--- src/rtl/sdram_burst_writer_pkg.sv ---
// sdram_wr_pkg: drain FSM encoding and frame/slot address helpers
package sdram_wr_pkg;
  typedef enum logic [1:0] {IDLE, REQ, DATA, DONE} wr_state_t;
  function automatic int frame_words(int w, int h);
    return w * h;
  endfunction
  function automatic int clog2_min1(int n);
    return n > 1 ? $clog2(n) : 1;
  endfunction
  function automatic int slot_base(int base, int slot, int words);
    return base + slot * words;
  endfunction
endpackage

--- src/rtl/sdram_burst_writer_if.sv ---
// sdram_burst_writer_if: pixel input and SDRAM write-burst handshake bundle
interface sdram_burst_writer_if #(
  parameter int PIXEL_W = 16,
  parameter int ADDR_W = 24
);
  logic i_pix_valid;
  logic [PIXEL_W-1:0] i_pix;
  logic o_pix_ready;
  logic o_wr_req;
  logic i_wr_ack;
  logic i_wr_next;
  logic [ADDR_W-1:0] o_sdram_addr;
  logic [PIXEL_W-1:0] o_sdram_pixel;
  logic o_bursting;
  modport slave (
    input i_pix_valid, i_pix, i_wr_ack, i_wr_next,
    output o_pix_ready, o_wr_req, o_sdram_addr, o_sdram_pixel, o_bursting
  );
  modport master (
    output i_pix_valid, i_pix, i_wr_ack, i_wr_next,
    input o_pix_ready, o_wr_req, o_sdram_addr, o_sdram_pixel, o_bursting
  );
endinterface

--- src/rtl/sdram_burst_writer_buf.sv ---
// burst_pingpong_buf: two BURST_LEN-word banks with per-bank full flags
module burst_pingpong_buf #(
  parameter int BURST_LEN = 8,
  parameter int PIXEL_W = 16,
  localparam int PW = $clog2(BURST_LEN)
) (
  input  logic CLK,
  input  logic RST,
  input  logic we,
  input  logic wbank,
  input  logic [PW-1:0] wptr,
  input  logic [PIXEL_W-1:0] wdata,
  input  logic set_full,
  input  logic clr_full,
  input  logic rbank,
  input  logic [PW-1:0] ridx,
  output logic [PIXEL_W-1:0] rdata,
  output logic [1:0] full
);
  logic [PIXEL_W-1:0] mem [2][BURST_LEN];
  assign rdata = mem[rbank][ridx];
  // store pixels; a freed bank is zeroed so a flushed partial burst drains zero padding
  always_ff @(posedge CLK) begin
    for (int b = 0; b < 2; b++)
      for (int i = 0; i < BURST_LEN; i++)
        if (!RST || (clr_full && rbank == b[0])) mem[b][i] <= '0;
    if (RST && we) mem[wbank][wptr] <= wdata;
  end
  // full flags: set by the fill side, cleared when the drain side finishes
  always_ff @(posedge CLK)
    if (!RST) full <= '0;
    else full <= (full | ({1'b0, set_full} << wbank)) & ~({1'b0, clr_full} << rbank);
endmodule

--- src/rtl/sdram_burst_writer.sv ---
// sdram_burst_writer: ping-pong SDRAM burst writer; SDRAM_WR_FLUSH_EN adds i_flush partial-burst flush
module sdram_burst_writer
  import sdram_wr_pkg::*;
#(
  parameter int FRAME_W = 640,
  parameter int FRAME_H = 480,
  parameter int BURST_LEN = 8,
  parameter int PIXEL_W = 16,
  parameter int ADDR_W = 24,
  parameter int NUM_FRAMES = 2,
  parameter int BASE_ADDR = 0
) (
  input  logic CLK,
  input  logic RST,
`ifdef SDRAM_WR_FLUSH_EN
  input  logic i_flush,
`endif
  sdram_burst_writer_if.slave bus,
  output logic [clog2_min1(NUM_FRAMES)-1:0] o_frame_idx,
  output logic o_frame_done,
  output logic o_busy_wr
);
  localparam int FW = frame_words(FRAME_W, FRAME_H);
  localparam int HW = clog2_min1(FW);
  localparam int SW = clog2_min1(NUM_FRAMES);
  localparam int PW = $clog2(BURST_LEN);
  localparam logic [PW-1:0] LAST = PW'(BURST_LEN - 1);
  wr_state_t state, state_d;
  logic fill_sel, drain_sel, accept, complete, wrap, done;
  logic [PW-1:0] fill_ptr, idx, idx_d;
  logic [HW-1:0] head;
  logic [SW-1:0] slot;
  logic [1:0] full;
  logic [PIXEL_W-1:0] rdata;
  assign bus.o_pix_ready = !full[fill_sel];
  assign accept = bus.i_pix_valid && bus.o_pix_ready;
  assign done = state == DONE;
  assign wrap = (int'(head) + BURST_LEN) == FW;
  assign bus.o_wr_req = state == REQ;
  assign bus.o_bursting = state == DATA;
  assign bus.o_sdram_addr = ADDR_W'(slot_base(BASE_ADDR, int'(slot), FW) + int'(head));
  assign o_frame_idx = slot;
  assign o_frame_done = done && wrap;
`ifdef SDRAM_WR_FLUSH_EN
  logic pend, flush_req;
  assign flush_req = i_flush || pend;
  assign complete = (accept && fill_ptr == LAST) || (flush_req && (accept || fill_ptr != '0));
  // a flush arriving while the fill bank is still occupied waits for it to free
  always_ff @(posedge CLK)
    pend <= RST && flush_req && full[fill_sel];
`else
  assign complete = accept && fill_ptr == LAST;
`endif
  burst_pingpong_buf #(.BURST_LEN(BURST_LEN), .PIXEL_W(PIXEL_W)) u_buf (
    .CLK(CLK), .RST(RST), .we(accept), .wbank(fill_sel), .wptr(fill_ptr), .wdata(bus.i_pix),
    .set_full(complete), .clr_full(done), .rbank(drain_sel), .ridx(idx_d), .rdata(rdata), .full(full)
  );
  // fill side: advance the write pointer, hand the bank over when it completes
  always_ff @(posedge CLK)
    if (!RST) begin
      fill_sel <= 1'b0;
      fill_ptr <= '0;
    end else if (complete) begin
      fill_sel <= !fill_sel;
      fill_ptr <= '0;
    end else if (accept) fill_ptr <= fill_ptr + 1'b1;
  // drain FSM next state and next word index
  always_comb begin
    state_d = IDLE;
    idx_d = '0;
    case (state)
      IDLE: state_d = full[drain_sel] ? REQ : IDLE;
      REQ: state_d = bus.i_wr_ack ? DATA : REQ;
      DATA: begin
        state_d = (bus.i_wr_next && idx == LAST) ? DONE : DATA;
        idx_d = bus.i_wr_next ? idx + 1'b1 : idx;
      end
      default: state_d = IDLE;
    endcase
  end
  // drain registers, frame position and registered word/busy outputs
  always_ff @(posedge CLK)
    if (!RST) begin
      state <= IDLE;
      idx <= '0;
      drain_sel <= 1'b0;
      head <= '0;
      slot <= '0;
      o_busy_wr <= 1'b0;
      bus.o_sdram_pixel <= '0;
    end else begin
      state <= state_d;
      idx <= idx_d;
      o_busy_wr <= |full || state != IDLE;
      bus.o_sdram_pixel <= rdata;
      if (done) begin
        drain_sel <= !drain_sel;
        head <= wrap ? '0 : head + HW'(BURST_LEN);
        if (wrap) slot <= slot == SW'(NUM_FRAMES - 1) ? '0 : slot + 1'b1;
      end
    end
endmodule

--- src/flat_wrapper.sv ---
// flat-port wrapper written by rule: the top's interface ports become plain ports
module sdram_burst_writer_flat import sdram_wr_pkg::*;
#(
  parameter int FRAME_W = 640,
  parameter int FRAME_H = 480,
  parameter int BURST_LEN = 8,
  parameter int PIXEL_W = 16,
  parameter int ADDR_W = 24,
  parameter int NUM_FRAMES = 2,
  parameter int BASE_ADDR = 0
)
  (CLK, RST, o_frame_idx, o_frame_done, o_busy_wr, bus_i_pix_valid, bus_i_pix, bus_i_wr_ack, bus_i_wr_next, bus_o_pix_ready, bus_o_wr_req, bus_o_sdram_addr, bus_o_sdram_pixel, bus_o_bursting);
  sdram_burst_writer_if #(.PIXEL_W(PIXEL_W), .ADDR_W(ADDR_W)) bus_i ();
  input  logic CLK;
  input  logic RST;
  output logic [clog2_min1(NUM_FRAMES)-1:0] o_frame_idx;
  output logic o_frame_done;
  output logic o_busy_wr;
  input wire logic [$bits(bus_i.i_pix_valid)-1:0] bus_i_pix_valid;
  input wire logic [$bits(bus_i.i_pix)-1:0] bus_i_pix;
  input wire logic [$bits(bus_i.i_wr_ack)-1:0] bus_i_wr_ack;
  input wire logic [$bits(bus_i.i_wr_next)-1:0] bus_i_wr_next;
  output wire logic [$bits(bus_i.o_pix_ready)-1:0] bus_o_pix_ready;
  output wire logic [$bits(bus_i.o_wr_req)-1:0] bus_o_wr_req;
  output wire logic [$bits(bus_i.o_sdram_addr)-1:0] bus_o_sdram_addr;
  output wire logic [$bits(bus_i.o_sdram_pixel)-1:0] bus_o_sdram_pixel;
  output wire logic [$bits(bus_i.o_bursting)-1:0] bus_o_bursting;
  assign bus_i.i_pix_valid = bus_i_pix_valid;
  assign bus_i.i_pix = bus_i_pix;
  assign bus_i.i_wr_ack = bus_i_wr_ack;
  assign bus_i.i_wr_next = bus_i_wr_next;
  assign bus_o_pix_ready = bus_i.o_pix_ready;
  assign bus_o_wr_req = bus_i.o_wr_req;
  assign bus_o_sdram_addr = bus_i.o_sdram_addr;
  assign bus_o_sdram_pixel = bus_i.o_sdram_pixel;
  assign bus_o_bursting = bus_i.o_bursting;
  sdram_burst_writer #(.FRAME_W(FRAME_W), .FRAME_H(FRAME_H), .BURST_LEN(BURST_LEN), .PIXEL_W(PIXEL_W), .ADDR_W(ADDR_W), .NUM_FRAMES(NUM_FRAMES), .BASE_ADDR(BASE_ADDR)) u_core (.CLK(CLK), .RST(RST), .bus(bus_i), .o_frame_idx(o_frame_idx), .o_frame_done(o_frame_done), .o_busy_wr(o_busy_wr));
endmodule
--- config.mk ---
export PLATFORM = asap7
export DESIGN_NAME = sdram_burst_writer_flat
export DESIGN_NICKNAME = d
export VERILOG_FILES = /design/src/rtl/sdram_burst_writer_pkg.sv /design/src/rtl/sdram_burst_writer_if.sv /design/src/rtl/sdram_burst_writer_buf.sv /design/src/rtl/sdram_burst_writer.sv /design/src/flat_wrapper.sv
export SDC_FILE = /design/constraint.sdc
export NUM_CORES = 1
export LEC_CHECK = 0
export BUFFER_PORTS_ARGS = -buffer_cell BUFx4_ASAP7_75t_R
export CAP_MARGIN = 20
export CELL_PAD_IN_SITES_DETAIL_PLACEMENT = 1
export CELL_PAD_IN_SITES_GLOBAL_PLACEMENT = 1
export CORE_UTILIZATION = 29
export CORNER = TC
export CTS_CLUSTER_DIAMETER = 8
export DETAILED_ROUTE_END_ITERATION = 10
export PLACE_DENSITY_LB_ADDON = 0.05
export SYNTH_ARGS = -nofsm -noshare
export SYNTH_HDL_FRONTEND = slang
export SYNTH_SLANG_ARGS = --single-unit
--- constraint.sdc ---
# times in ps, capacitances in fF
create_clock -name CLK -period 760 [get_ports CLK]
set_input_delay 152 -clock CLK [delete_from_list [all_inputs] [get_ports CLK]]
set_output_delay 152 -clock CLK [all_outputs]
set_load 0.5 [all_outputs]
* Word level (Yosys, flattened, before mapping)
Memory sizes are Yosys's and may differ from the RTL's. A register that Yosys moved wholly into a read port is not among the register bits.
Cells that the tools add are included.
** Operators by class
- Shifts and indexed selects :: 2
- $mul :: 1
- Mux-type cells :: 25
- Bitwise logic cells :: 7
- Magnitude comparators :: 5
- Divide/modulo/power cells :: 0
- Add/sub/neg operators :: 6
- Reductions and logical operators :: 20
- Equality and inequality tests :: 6
** Operators by type and width (number)
- $mux 128 :: 1
- $bmux 16 s3 :: 1
- $demux 16 s3 :: 1
- $mux 16 :: 3
- $eq 32x20->1 const B :: 1
- $add 24x20->24 :: 1
- $add 19x4->20 const B :: 1
- $add 19x4->19 const B :: 1
- $mux 19 :: 1
- $mux 1 :: 14
- $ge 4x4->1 const B :: 2
- $logic_and 1x1->1 :: 8
- $mul 1x7->8 const B :: 1
- $not 3->4 :: 2
- $add 3x1->3 const B :: 2
- $eq 3x3->1 const B :: 2
- $mux 3 :: 2
- $pmux 2 s3 :: 1
- $eq 2x2->1 const B :: 2
- $logic_not 1->1 :: 4
- $lt 1x2->1 const B :: 2
- $lt 4x1->1 const B :: 1
- $reduce_or 2->1 :: 2
- $shl 1x1->2 :: 2
- other kinds (11) :: 14
** Word-level totals
- Bits in registers :: 49
- Bits of input ports :: 21
- Memories kept :: 1
- Output and inout bits :: 46
- ROM bits :: 0
- Bits in writable memories :: 256
- Bits in latches :: 0
- Word-level logic and storage cells :: 83
** Memory list
- u_core.u_buf.mem :: depth 2, width 128, rd ports 1, clocked after Yosys merged registers in 1, write ports 3, RTL line sdram_burst_writer_buf.sv:20 : logic [PIXEL_W-1:0] mem [2][BURST_LEN];

* Depth between registers and ports, before layout
Gate-level depths: netlist (run 1).
- Depth in word-level cells :: 8
- Mapped depth :: 9
- Depth with buffers taken out :: 7

* Cells and area by module
From an unflattened synthesis (run 1), not the netlist that was laid out.
** Second synthesis, totals
- Cells, all modules :: 1779
- Area, all modules :: 213.466 µm²
** Modules (own cells, without submodules)
- burst_pingpong_buf :: sequential area each 75.233 µm², area each 181.667 µm², instances 1, cells an instance 1518
- sdram_burst_writer :: sequential area each 12.830 µm², area each 31.799 µm², instances 1, cells an instance 261

* Worst setup path before layout (run 1)
OpenSTA, ideal clock, no wires.
- Path kind :: register to output
- Start :: reg u_core.head[5]
- End :: out o_frame_done
- Buffers on the path :: 1
- Path slack :: 360.1 ps
- Required time :: 608.0 ps
- Cell stages (with the launch flop) :: 7
- Arrival time :: 247.9 ps
- Cells stage by stage :: DFFHQNx1 OR4x1 OR3x1 OR2x2 BUFx3 OR4x1 AOI211x1
** On the way
- Word-level cells in the longest chain between the ends :: 3
** Ends and longest elaborated chain
- from (decl) :: RTL line sdram_burst_writer.sv:31 : logic [HW-1:0] head;
- from (signal assigned) :: RTL line sdram_burst_writer.sv:98 : head <= wrap ? '0 : head + HW'(BURST_LEN);
- $add 19x4->20 :: RTL line sdram_burst_writer.sv:38 : assign wrap = (int'(head) + BURST_LEN) == FW;
- $eq 32x20->1 :: RTL line sdram_burst_writer.sv:38
- $logic_and 1x1->1 :: RTL line sdram_burst_writer.sv:43 : assign o_frame_done = done && wrap;
- to (decl) :: RTL line flat_wrapper.sv:17 : output logic o_frame_done;
No other way between the ends.

* Worst setup path in the final report (run 1)
- Start :: reg u_core.state[1]
- End :: out bus_o_bursting
** On the way
- Word-level cells in the longest chain between the ends :: 1
** Ends and longest elaborated chain
- from (decl) :: RTL line sdram_burst_writer.sv:28 : wr_state_t state, state_d;
- from (signal assigned) :: RTL line sdram_burst_writer.sv:92 : state <= state_d;
- $eq 2x2->1 :: RTL line sdram_burst_writer.sv:40 : assign bus.o_bursting = state == DATA;
- to (decl) :: RTL line flat_wrapper.sv:27 : output wire logic [$bits(bus_i.o_bursting)-1:0] bus_o_bursting;
No other way between the ends.

==> results.sh, run 1 <==
export IMPL_cp_num_buf_inv=3
export IMPL_drtPass1Iterations=4
export IMPL_critPathMaxStageDelay_ps=126
export IMPL_routed_via_density=7.994
export IMPL_design_final_nets=1763
export IMPL_timing_setup_critical_path_class="reg2out"
export IMPL_grt_setup_unrepaired="false"
export IMPL_total_power_mw=1.172
export IMPL_ctsLongestPathBuffers=3
export IMPL_syn_to_final_growth_pct=8.661
export IMPL_num_vias=16140
export IMPL_reg_clk_slew_reported_paths_ps=15
export IMPL_mostFrequentLayoutCell="INVx1_ASAP7_75t_R"
export IMPL_clock_skew_final_ps=9.370
export IMPL_max_slew_worst_pin_slew_ps=222.7
export IMPL_start_kind="flip-flop"
export IMPL_drt_antenna_violating_nets=0
export IMPL_core_um2=730.5
export IMPL_synth_seq_area_share_pct=41.46
export IMPL_cts_buffer_count=35
export IMPL_slew_headroom_pct=30.41
export IMPL_global_route_wire_length_before_repair_um=9448
export IMPL_numClockSinks=303
export IMPL_post_route_min_period_ps=621.6
export IMPL_cp_end_kind="output pin"
export IMPL_finalCritPeriodShare_pct=81.80
export IMPL_number_of_storage_elements_in_the_synthesis_netlist=303
export IMPL_detailed_place_hpwl_um=4032
export IMPL_start_util_pct=29.18
export IMPL_port_buffers=59
export IMPL_worstPathMaxFanout=23
export IMPL_comb_power_share_pct=4.0
export IMPL_hold_path_class="reg2reg"
export IMPL_netSwitchingFraction_pct=22.64
export IMPL_post_synth_inst_count=1789
export IMPL_report_final_hold_viol_count=0
export IMPL_antenna_cells=0
export IMPL_maxClockFrequency_mhz=1609
export IMPL_ios=67
export IMPL_share_seq_of_total_power_pct=41.7
export IMPL_clkLatencyLatePin_ps=92
export IMPL_clockPowerShare_pct=54.2
export IMPL_wl_per_cell_um=3.271
export IMPL_finalSetupViolations=0
export IMPL_globalRoute_totalOverflow=0
export IMPL_post_cts_resized=0
export IMPL_drc=0
export IMPL_crit_path_cell_trace="INVx2, NAND2x1, INVx1, BUFx4"
export IMPL_layout_core_utilization_pct=31.70
export IMPL_first_drt_iteration_drcs=374
export IMPL_most_common_layout_cells="INVx1_ASAP7_75t_R (305), DFFHQNx1_ASAP7_75t_R (302), AO21x1_ASAP7_75t_R (266)"
export IMPL_mappedNetlistArea_um2=213.1
export IMPL_groute_usage_overall_pct=9.077
export IMPL_total_switching_power_mw=0.2654
export IMPL_setup_tns_ps=0
export IMPL_irDropWorstVdd_mv=2.242
export IMPL_cts_hold_repair_buffers=0
export IMPL_report_final_slew_viol_count=0
export IMPL_die_h_um=29.11
export IMPL_arrival_ps=470
export IMPL_design_die_area_um2=847.3
export IMPL_synth_cell_types=39
export IMPL_power_leakage_nw=241.1
export IMPL_synth_warnings=1
export IMPL_h_tree_depth=2
export IMPL_cp_slowest_cell="DFFHQNx1_ASAP7_75t_R"
export IMPL_first_global_vias=14564
export IMPL_rows=100
export IMPL_die_w_um=29.11
export IMPL_cts_setup_buffers=0
export IMPL_power_density_mw_per_mm2=5062
export IMPL_worst_path_required_ps=608
export IMPL_layout_drive_gt1_share_pct=19.40
export IMPL_tritoncts_clock_tree="done"
export IMPL_drt_total_wl_um=6604
export IMPL_synthesis_area_per_instance_um2=0.1191
export IMPL_cpLargestDelayFamily="buffers and inverters"
export IMPL_p_int_mw=0.9066
export IMPL_outcome="completed"
export IMPL_grt_max_degree=84
export IMPL_cap_viol_max_count=0
export IMPL_gp_congestion=0.5467
export IMPL_clock_tree_root_buffer_cell="BUFx8_ASAP7_75t_R"
-- synthesized netlist by cell type --
library cell | n | area [um^2]
AND2x2_ASAP7_75t_R | 28 | 2.449
AND2x4_ASAP7_75t_R | 1 | 0.1458
AND3x1_ASAP7_75t_R | 240 | 21.00
AND3x4_ASAP7_75t_R | 2 | 0.4082
AND4x1_ASAP7_75t_R | 22 | 2.245
AND4x2_ASAP7_75t_R | 1 | 0.1166
AND5x1_ASAP7_75t_R | 6 | 0.6998
AO21x1_ASAP7_75t_R | 266 | 23.27
AO22x1_ASAP7_75t_R | 1 | 0.1312
AO32x1_ASAP7_75t_R | 49 | 5.715
AOI211x1_ASAP7_75t_R | 2 | 0.3499
AOI21x1_ASAP7_75t_R | 4 | 0.4666
BUFx12f_ASAP7_75t_R | 2 | 0.5249
BUFx2_ASAP7_75t_R | 143 | 10.42
BUFx3_ASAP7_75t_R | 13 | 1.137
BUFx4f_ASAP7_75t_R | 4 | 0.4666
BUFx6f_ASAP7_75t_R | 4 | 0.5832
DFFHQNx1_ASAP7_75t_R | 303 | 88.35
INVx1_ASAP7_75t_R | 305 | 13.34
INVx2_ASAP7_75t_R | 2 | 0.1166
INVx3_ASAP7_75t_R | 1 | 0.07290
NAND2x1_ASAP7_75t_R | 119 | 10.41
NOR2x1_ASAP7_75t_R | 7 | 0.6124
NOR2x2_ASAP7_75t_R | 1 | 0.1458
NOR3x1_ASAP7_75t_R | 2 | 0.3208
OA211x2_ASAP7_75t_R | 99 | 11.55
OA21x2_ASAP7_75t_R | 9 | 0.9185
OA22x2_ASAP7_75t_R | 15 | 2.187
OA31x2_ASAP7_75t_R | 1 | 0.2187
OA33x2_ASAP7_75t_R | 15 | 2.187
OAI21x1_ASAP7_75t_R | 3 | 0.3499
OR2x2_ASAP7_75t_R | 9 | 0.7873
OR3x1_ASAP7_75t_R | 60 | 5.249
OR3x2_ASAP7_75t_R | 1 | 0.1021
OR4x1_ASAP7_75t_R | 25 | 2.552
OR5x1_ASAP7_75t_R | 5 | 0.5832
TIELOx1_ASAP7_75t_R | 1 | 0.04374
XNOR2x2_ASAP7_75t_R | 15 | 2.406
XOR2x2_ASAP7_75t_R | 3 | 0.4811
-- logic make-up after synthesis --
| group | after synthesis | share of synthesized area [%] |
|---|---|---|
| and+or+nand+nor | 529 | 22.44 |
| buffers and inverters | 474 | 12.51 |
| AOI/OAI and AO/OA | 464 | 22.21 |
| DFF | 303 | 41.46 |
| xor gates and xnor gates | 18 | 1.355 |
| other | 1 | 0.02052 |
-- worst min-delay path, cell delays in order (launching register included) --
cell and delay, ps:
DFFHQNx1_ASAP7_75t_R 48, INVx1_ASAP7_75t_R 9, AO32x1_ASAP7_75t_R 20
-- per-stage QoR --
stage	setup WS, ps	area (um^2)	hold slack (ps)	instances
final	138.4	231.6	63.87	2019
after global routing	106.5	231.6	64.99	2019
after CTS	125.0	231.6	63.97	2019
after detailed placement	212.3	215.3	63.79	1956
after global placement	214.3	215.3	63.02	1956
after floorplan	360.1	213.4	62.30	1795
-- layer usage --
layer	track usage (%)	wire length, um
M6	0	0
M2	23.41	3080
M5	1.340	110
M4	1.931	366
M7	0	0
M3	17.51	3047
-- path summary, 6_finish.rpt --
check                         startpoint                           end  slack [ps]  cells after the start
setup / recovery         u_core.state[1]                bus_o_bursting         138                      4
hold / removal    u_core.u_buf.mem[0][5]        u_core.u_buf.mem[0][5]          64                      2
setup reg to reg         u_core.state[1]  u_core.bus.o_sdram_pixel[14]         215                      6
hold reg to reg   u_core.u_buf.mem[0][5]        u_core.u_buf.mem[0][5]          64                      2
-- area by class of cell --
| cell class | count | area [um^2] |
|---|---|---|
| fill | 4042 | 498.9 |
| sequential | 303 | 88.37 |
| clock inverter | 12 | 2.085 |
| tie | 7 | 0.3062 |
| multi-input combinational | 1011 | 98.05 |
| clock buffer | 51 | 14.23 |
| timing repair buffer | 76 | 7.684 |
| inverter | 308 | 13.53 |
| tap | 251 | 7.319 |
-- power by group through the flow --
stage          combinational [mW]  sequential [mW]  clock [mW]
5_1_grt                    0.0503            0.489       0.662
2_1_floorplan              0.0360            0.501           0
4_1_cts                    0.0479            0.489       0.645
3_3_place_gp               0.0479            0.502           0
6_report                   0.0473            0.489       0.636
3_5_place_dp               0.0479            0.502           0
-- flip-flops by register name, indices dropped and copies added, names as in the netlist, named ones only --
name / cells
u_core.bus.o_sdram_pixel: 16
u_core.u_buf.mem: 256
u_core.o_busy_wr: 1
u_core.u_buf.full: 2
u_core.head: 16
u_core.drain_sel: 1
u_core.idx: 3
u_core.o_frame_idx: 1
u_core.fill_ptr: 3
u_core.state: 2
u_core.fill_sel: 1
Power figures use the tool's default switching activity.
==> run 2: changes to the inputs <==
clock period = 570 ps   (was 760 ps; I/O delays follow)
==> results.sh, run 2 (synthesized netlist as in run 1, its figures left out) <==
export IMPL_filler_cell_count=4089
export IMPL_worstPathMaxFanout=8
export IMPL_hold_path_class="reg2reg"
export IMPL_clkLatencyLatePin_ps=92
export IMPL_largest_register_ffs=256
export IMPL_top_register="u_core.u_buf.mem"
export IMPL_gp_congestion=0.5448
export IMPL_ctsLongestPathBuffers=3
export IMPL_layout_core_utilization_pct=31.86
export IMPL_detailroute_wirelength_m3_um=3061
export IMPL_slew_headroom_pct=23.83
export IMPL_start_util_pct=29.18
export IMPL_crit_path_cell_trace="OR4x1, OR3x1, OR2x2, OR4x1, AOI211x1, BUFx4"
export IMPL_groute_usage_overall_pct=9.038
export IMPL_layout_drive_gt1_share_pct=19.90
export IMPL_rows=100
export IMPL_worst_path_required_ps=456
export IMPL_post_route_min_period_ps=502.8
export IMPL_irDropWorstVdd_mv=3.472
export IMPL_arrival_ps=389
export IMPL_drc=0
export IMPL_design_final_nets=1775
export IMPL_grt_max_degree=93
export IMPL_maxClockFrequency_mhz=1989
export IMPL_whs_ps=63.89
export IMPL_max_slew_worst_pin_slew_ps=243.8
export IMPL_design_die_area_um2=847.3
export IMPL_global_route_wire_length_before_repair_um=9420
export IMPL_die_h_um=29.11
export IMPL_placed_cell_area_um2=216.7
export IMPL_critPathMaxStageDelay_ps=80
export IMPL_die_w_um=29.11
export IMPL_most_common_layout_cells="INVx1_ASAP7_75t_R (305), DFFHQNx1_ASAP7_75t_R (302), AO21x1_ASAP7_75t_R (266)"
export IMPL_cp_end_kind="output pin"
export IMPL_globalRoute_totalOverflow=0
export IMPL_cap_viol_max_count=0
export IMPL_clock_skew_final_ps=9.573
export IMPL_tritoncts_clock_tree="done"
export IMPL_finalSetupViolations=0
export IMPL_finalCritPeriodShare_pct=88.20
export IMPL_timing_final_ws_setup_ps=67.23
export IMPL_layout_top_registers="u_core.u_buf.mem x256, u_core.bus.o_sdram_pixel x16, u_core.head x16"
export IMPL_timing_setup_critical_path_class="reg2out"
export IMPL_drtPass1Iterations=4
export IMPL_core_um2=730.5
export IMPL_first_drt_iteration_drcs=373
export IMPL_mostFrequentLayoutCell="INVx1_ASAP7_75t_R"
export IMPL_drt_total_wl_um=6593
export IMPL_report_final_slew_viol_count=0
export IMPL_drt_antenna_violating_nets=0
export IMPL_h_tree_depth=2
export IMPL_cp_slowest_cell="DFFHQNx1_ASAP7_75t_R"
export IMPL_antenna_cells=0
export IMPL_stdcell_area_um2=232.7
export IMPL_report_final_hold_viol_count=0
export IMPL_detailed_place_hpwl_um=4068
export IMPL_clock_tree_root_buffer_cell="BUFx8_ASAP7_75t_R"
export IMPL_cts_hold_repair_buffers=0
export IMPL_syn_to_final_growth_pct=9.209
export IMPL_outcome="completed"
export IMPL_post_cts_resized=0
export IMPL_num_vias=16032
export IMPL_reg_clk_slew_reported_paths_ps=13
export IMPL_ios=67
export IMPL_wl_per_cell_um=3.248
export IMPL_numClockSinks=303
export IMPL_critPathMostFrequentCell="OR4x1_ASAP7_75t_R"
export IMPL_top_layer_used="M5"
export IMPL_first_global_vias=14582
export IMPL_power_density_mw_per_mm2=6635
export IMPL_grt_setup_unrepaired="false"
export IMPL_start_kind="flip-flop"
export IMPL_setup_tns_ps=0
export IMPL_route_layer_m2_wl_um=3059
export IMPL_power_leakage_nw=243.4
export IMPL_dpl_worst_slack_ps=98.45
export IMPL_port_buffers=59
export IMPL_wl_m4_um=350
export IMPL_cts_buffer_count=35
export IMPL_routed_via_density=7.898
export IMPL_cts_setup_buffers=0
[run 2: path summary, 6_finish.rpt]
check                               from                      end  slack [ps]  depth (start not counted)
setup / recovery         u_core.head[13]             o_frame_done          67                          6
hold reg to reg   u_core.u_buf.mem[0][8]   u_core.u_buf.mem[0][8]          64                          2
hold / removal    u_core.u_buf.mem[0][8]   u_core.u_buf.mem[0][8]          64                          2
setup reg to reg         u_core.fill_sel  u_core.u_buf.mem[0][14]         137                          7
[run 2: layout make-up]
| cell class | instances | area (um^2) | share of cell area [%] |
|---|---|---|---|
| clock buffers | 45 | 13.09 | 5.625 |
| clock inverters | 17 | 2.989 | 1.284 |
| inverters | 308 | 13.53 | 5.813 |
| multi-input cells | 1011 | 98.05 | 42.13 |
| flip-flops and latches | 303 | 88.37 | 37.97 |
| well taps | 251 | 7.319 | 3.145 |
| tie cells | 7 | 0.3062 | 0.1316 |
| repair buffers | 88 | 9.083 | 3.903 |
[run 2: worst max-delay path, delay by kind of cell (launching register included)]
kind / cells / cell delay, ps
compound gates: 1 / 18
buf+inv: 1 / 29
simple gates: 4 / 167
flops: 1 / 80
[run 2: report_power, final]
part | internal [mW] | switching, mW
sequential | 0.647 | 0.00453
combinational | 0.0241 | 0.0398
clock | 0.506 | 0.322
total | 1.18 | 0.366
[run 2: stage by stage]
stage               total power, mW  std cells
detailed placement           0.7339       1968
floorplan                    0.7156       1795
finish                        1.544       2030
global placement             0.7338       1968
CTS                           1.557       2030
global route                  1.581       2030
[run 2: layer usage]
metal,GRT usage (%),up-vias
M6,0,0
M4,1.715,95
M3,17.71,621
M1,-,5997
M7,0,-
M5,1.479,0
M2,23.05,9319
==> run 3: changes to the inputs <==
RECOVER_POWER = 100   (was default)
==> results.sh, run 3 (synthesized netlist as in run 1, its figures left out) <==
export IMPL_outcome="finished, violations left"
export IMPL_violated_checks="slew limit"
export IMPL_h_tree_depth=2
export IMPL_timing_final_ws_setup_ps=62.34
export IMPL_finalSetupViolations=0
export IMPL_grt_setup_unrepaired="false"
export IMPL_max_slew_worst_pin_slew_ps=393.8
export IMPL_cp_end_kind="flip-flop"
export IMPL_finalCritPeriodShare_pct=89.06
export IMPL_design_final_nets=1775
export IMPL_worstPathMaxFanout=53
export IMPL_first_drt_iteration_drcs=377
export IMPL_placed_cell_area_um2=216.7
export IMPL_whs_ps=63.83
export IMPL_layout_top_registers="u_core.u_buf.mem x256, u_core.bus.o_sdram_pixel x16, u_core.head x16"
export IMPL_clock_tree_root_buffer_cell="BUFx8_ASAP7_75t_R"
export IMPL_die_h_um=29.11
export IMPL_maxClockFrequency_mhz=1970
export IMPL_dpl_worst_slack_ps=98.45
export IMPL_start_util_pct=29.18
export IMPL_timing_setup_critical_path_class="reg2reg"
export IMPL_num_vias=16026
export IMPL_cts_hold_repair_buffers=0
export IMPL_layout_drive_gt1_share_pct=19.67
export IMPL_setup_tns_ps=0
export IMPL_syn_to_final_growth_pct=8.914
export IMPL_arrival_ps=587
export IMPL_ctsLongestPathBuffers=3
export IMPL_drtPass1Iterations=4
export IMPL_gp_congestion=0.5448
export IMPL_design_die_area_um2=847.3
export IMPL_cap_viol_max_count=0
export IMPL_worst_path_required_ps=650
export IMPL_reg_clk_slew_reported_paths_ps=13
export IMPL_power_leakage_nw=241.6
export IMPL_port_buffers=59
export IMPL_drt_total_wl_um=6594
export IMPL_clock_skew_final_ps=9.592
export IMPL_post_route_min_period_ps=507.7
export IMPL_antenna_cells=0
export IMPL_largest_register_ffs=256
export IMPL_drc=0
export IMPL_routed_via_density=7.895
export IMPL_detailed_place_hpwl_um=4068
export IMPL_groute_usage_overall_pct=9.038
export IMPL_die_w_um=29.11
export IMPL_core_um2=730.5
export IMPL_stdcell_area_um2=232.1
export IMPL_post_cts_resized=0
export IMPL_tritoncts_clock_tree="done"
export IMPL_mostFrequentLayoutCell="INVx1_ASAP7_75t_R"
export IMPL_ios=67
export IMPL_irDropWorstVdd_mv=3.457
export IMPL_numClockSinks=303
export IMPL_slew_headroom_pct=-23.07
export IMPL_report_final_hold_viol_count=0
export IMPL_top_register="u_core.u_buf.mem"
export IMPL_cts_setup_buffers=0
export IMPL_rows=100
export IMPL_drt_antenna_violating_nets=0
export IMPL_power_density_mw_per_mm2=6649
export IMPL_report_final_slew_viol_count=92
export IMPL_wl_per_cell_um=3.248
export IMPL_global_route_wire_length_before_repair_um=9420
export IMPL_start_kind="flip-flop"
export IMPL_clkLatencyLatePin_ps=92
export IMPL_first_global_vias=14582
export IMPL_most_common_layout_cells="INVx1_ASAP7_75t_R (307), DFFHQNx1_ASAP7_75t_R (302), AO21x1_ASAP7_75t_R (266)"
export IMPL_grt_max_degree=93
export IMPL_hold_path_class="reg2reg"
export IMPL_globalRoute_totalOverflow=0
export IMPL_cts_buffer_count=35
[run 3: path summary, 6_finish.rpt]
check	depth (start not counted)	slack, ps	from	endpoint
max	7	62	u_core.state[0]	u_core.bus.o_sdram_pixel[15]
min	2	64	u_core.u_buf.mem[0][8]	u_core.u_buf.mem[0][8]
max reg2reg	7	62	u_core.state[0]	u_core.bus.o_sdram_pixel[15]
min reg2reg	2	64	u_core.u_buf.mem[0][8]	u_core.u_buf.mem[0][8]
[run 3: worst max-delay path: stages (launching register included)]
cell and delay [ps]:
DFFHQNx1_ASAP7_75t_R 106, INVx1_ASAP7_75t_R 19, BUFx2_ASAP7_75t_R 47, OR3x1_ASAP7_75t_R 49
BUFx2_ASAP7_75t_R 89, OA211x2_ASAP7_75t_R 78, OR3x1_ASAP7_75t_R 33, AO32x1_ASAP7_75t_R 32
[run 3: area by class of cell]
class                   count  area [um^2]
well taps                 251        7.319
inverters                 308        13.49
fillers                  4105        498.3
repair buffers             88        8.529
flip-flops and latches    303        88.37
multi-input cells        1011        98.02
tie cells                   7       0.3062
clock buffers              45        13.09
clock inverters            17        2.989
[run 3: through the flow]
step / power, mW / std cells / util (%)
detailed placement: 0.7339 / 1968 / 29.66
finish: 1.543 / 2030 / 31.78
floorplan: 0.7156 / 1795 / -
global placement: 0.7338 / 1968 / 29.66
global route: 1.580 / 2030 / 31.78
CTS: 1.557 / 2030 / 31.86
[run 3: where the power goes]
group	internal (mW)	switching, mW	total (mW)
sequential	0.647	0.00453	0.652
combinational	0.0233	0.0397	0.0632
clock	0.506	0.322	0.828
total	1.18	0.366	1.54
[run 3: routing by layer]
metal / vias up / wire length [um] / global-route usage, %
M2: 9292 / 3075 / 23.05
M3: 639 / 3061 / 17.71
M4: 98 / 335 / 1.715
M7: - / 0 / 0
M1: 5997 / - / -
M5: 0 / 122 / 1.479
M6: 0 / 0 / 0
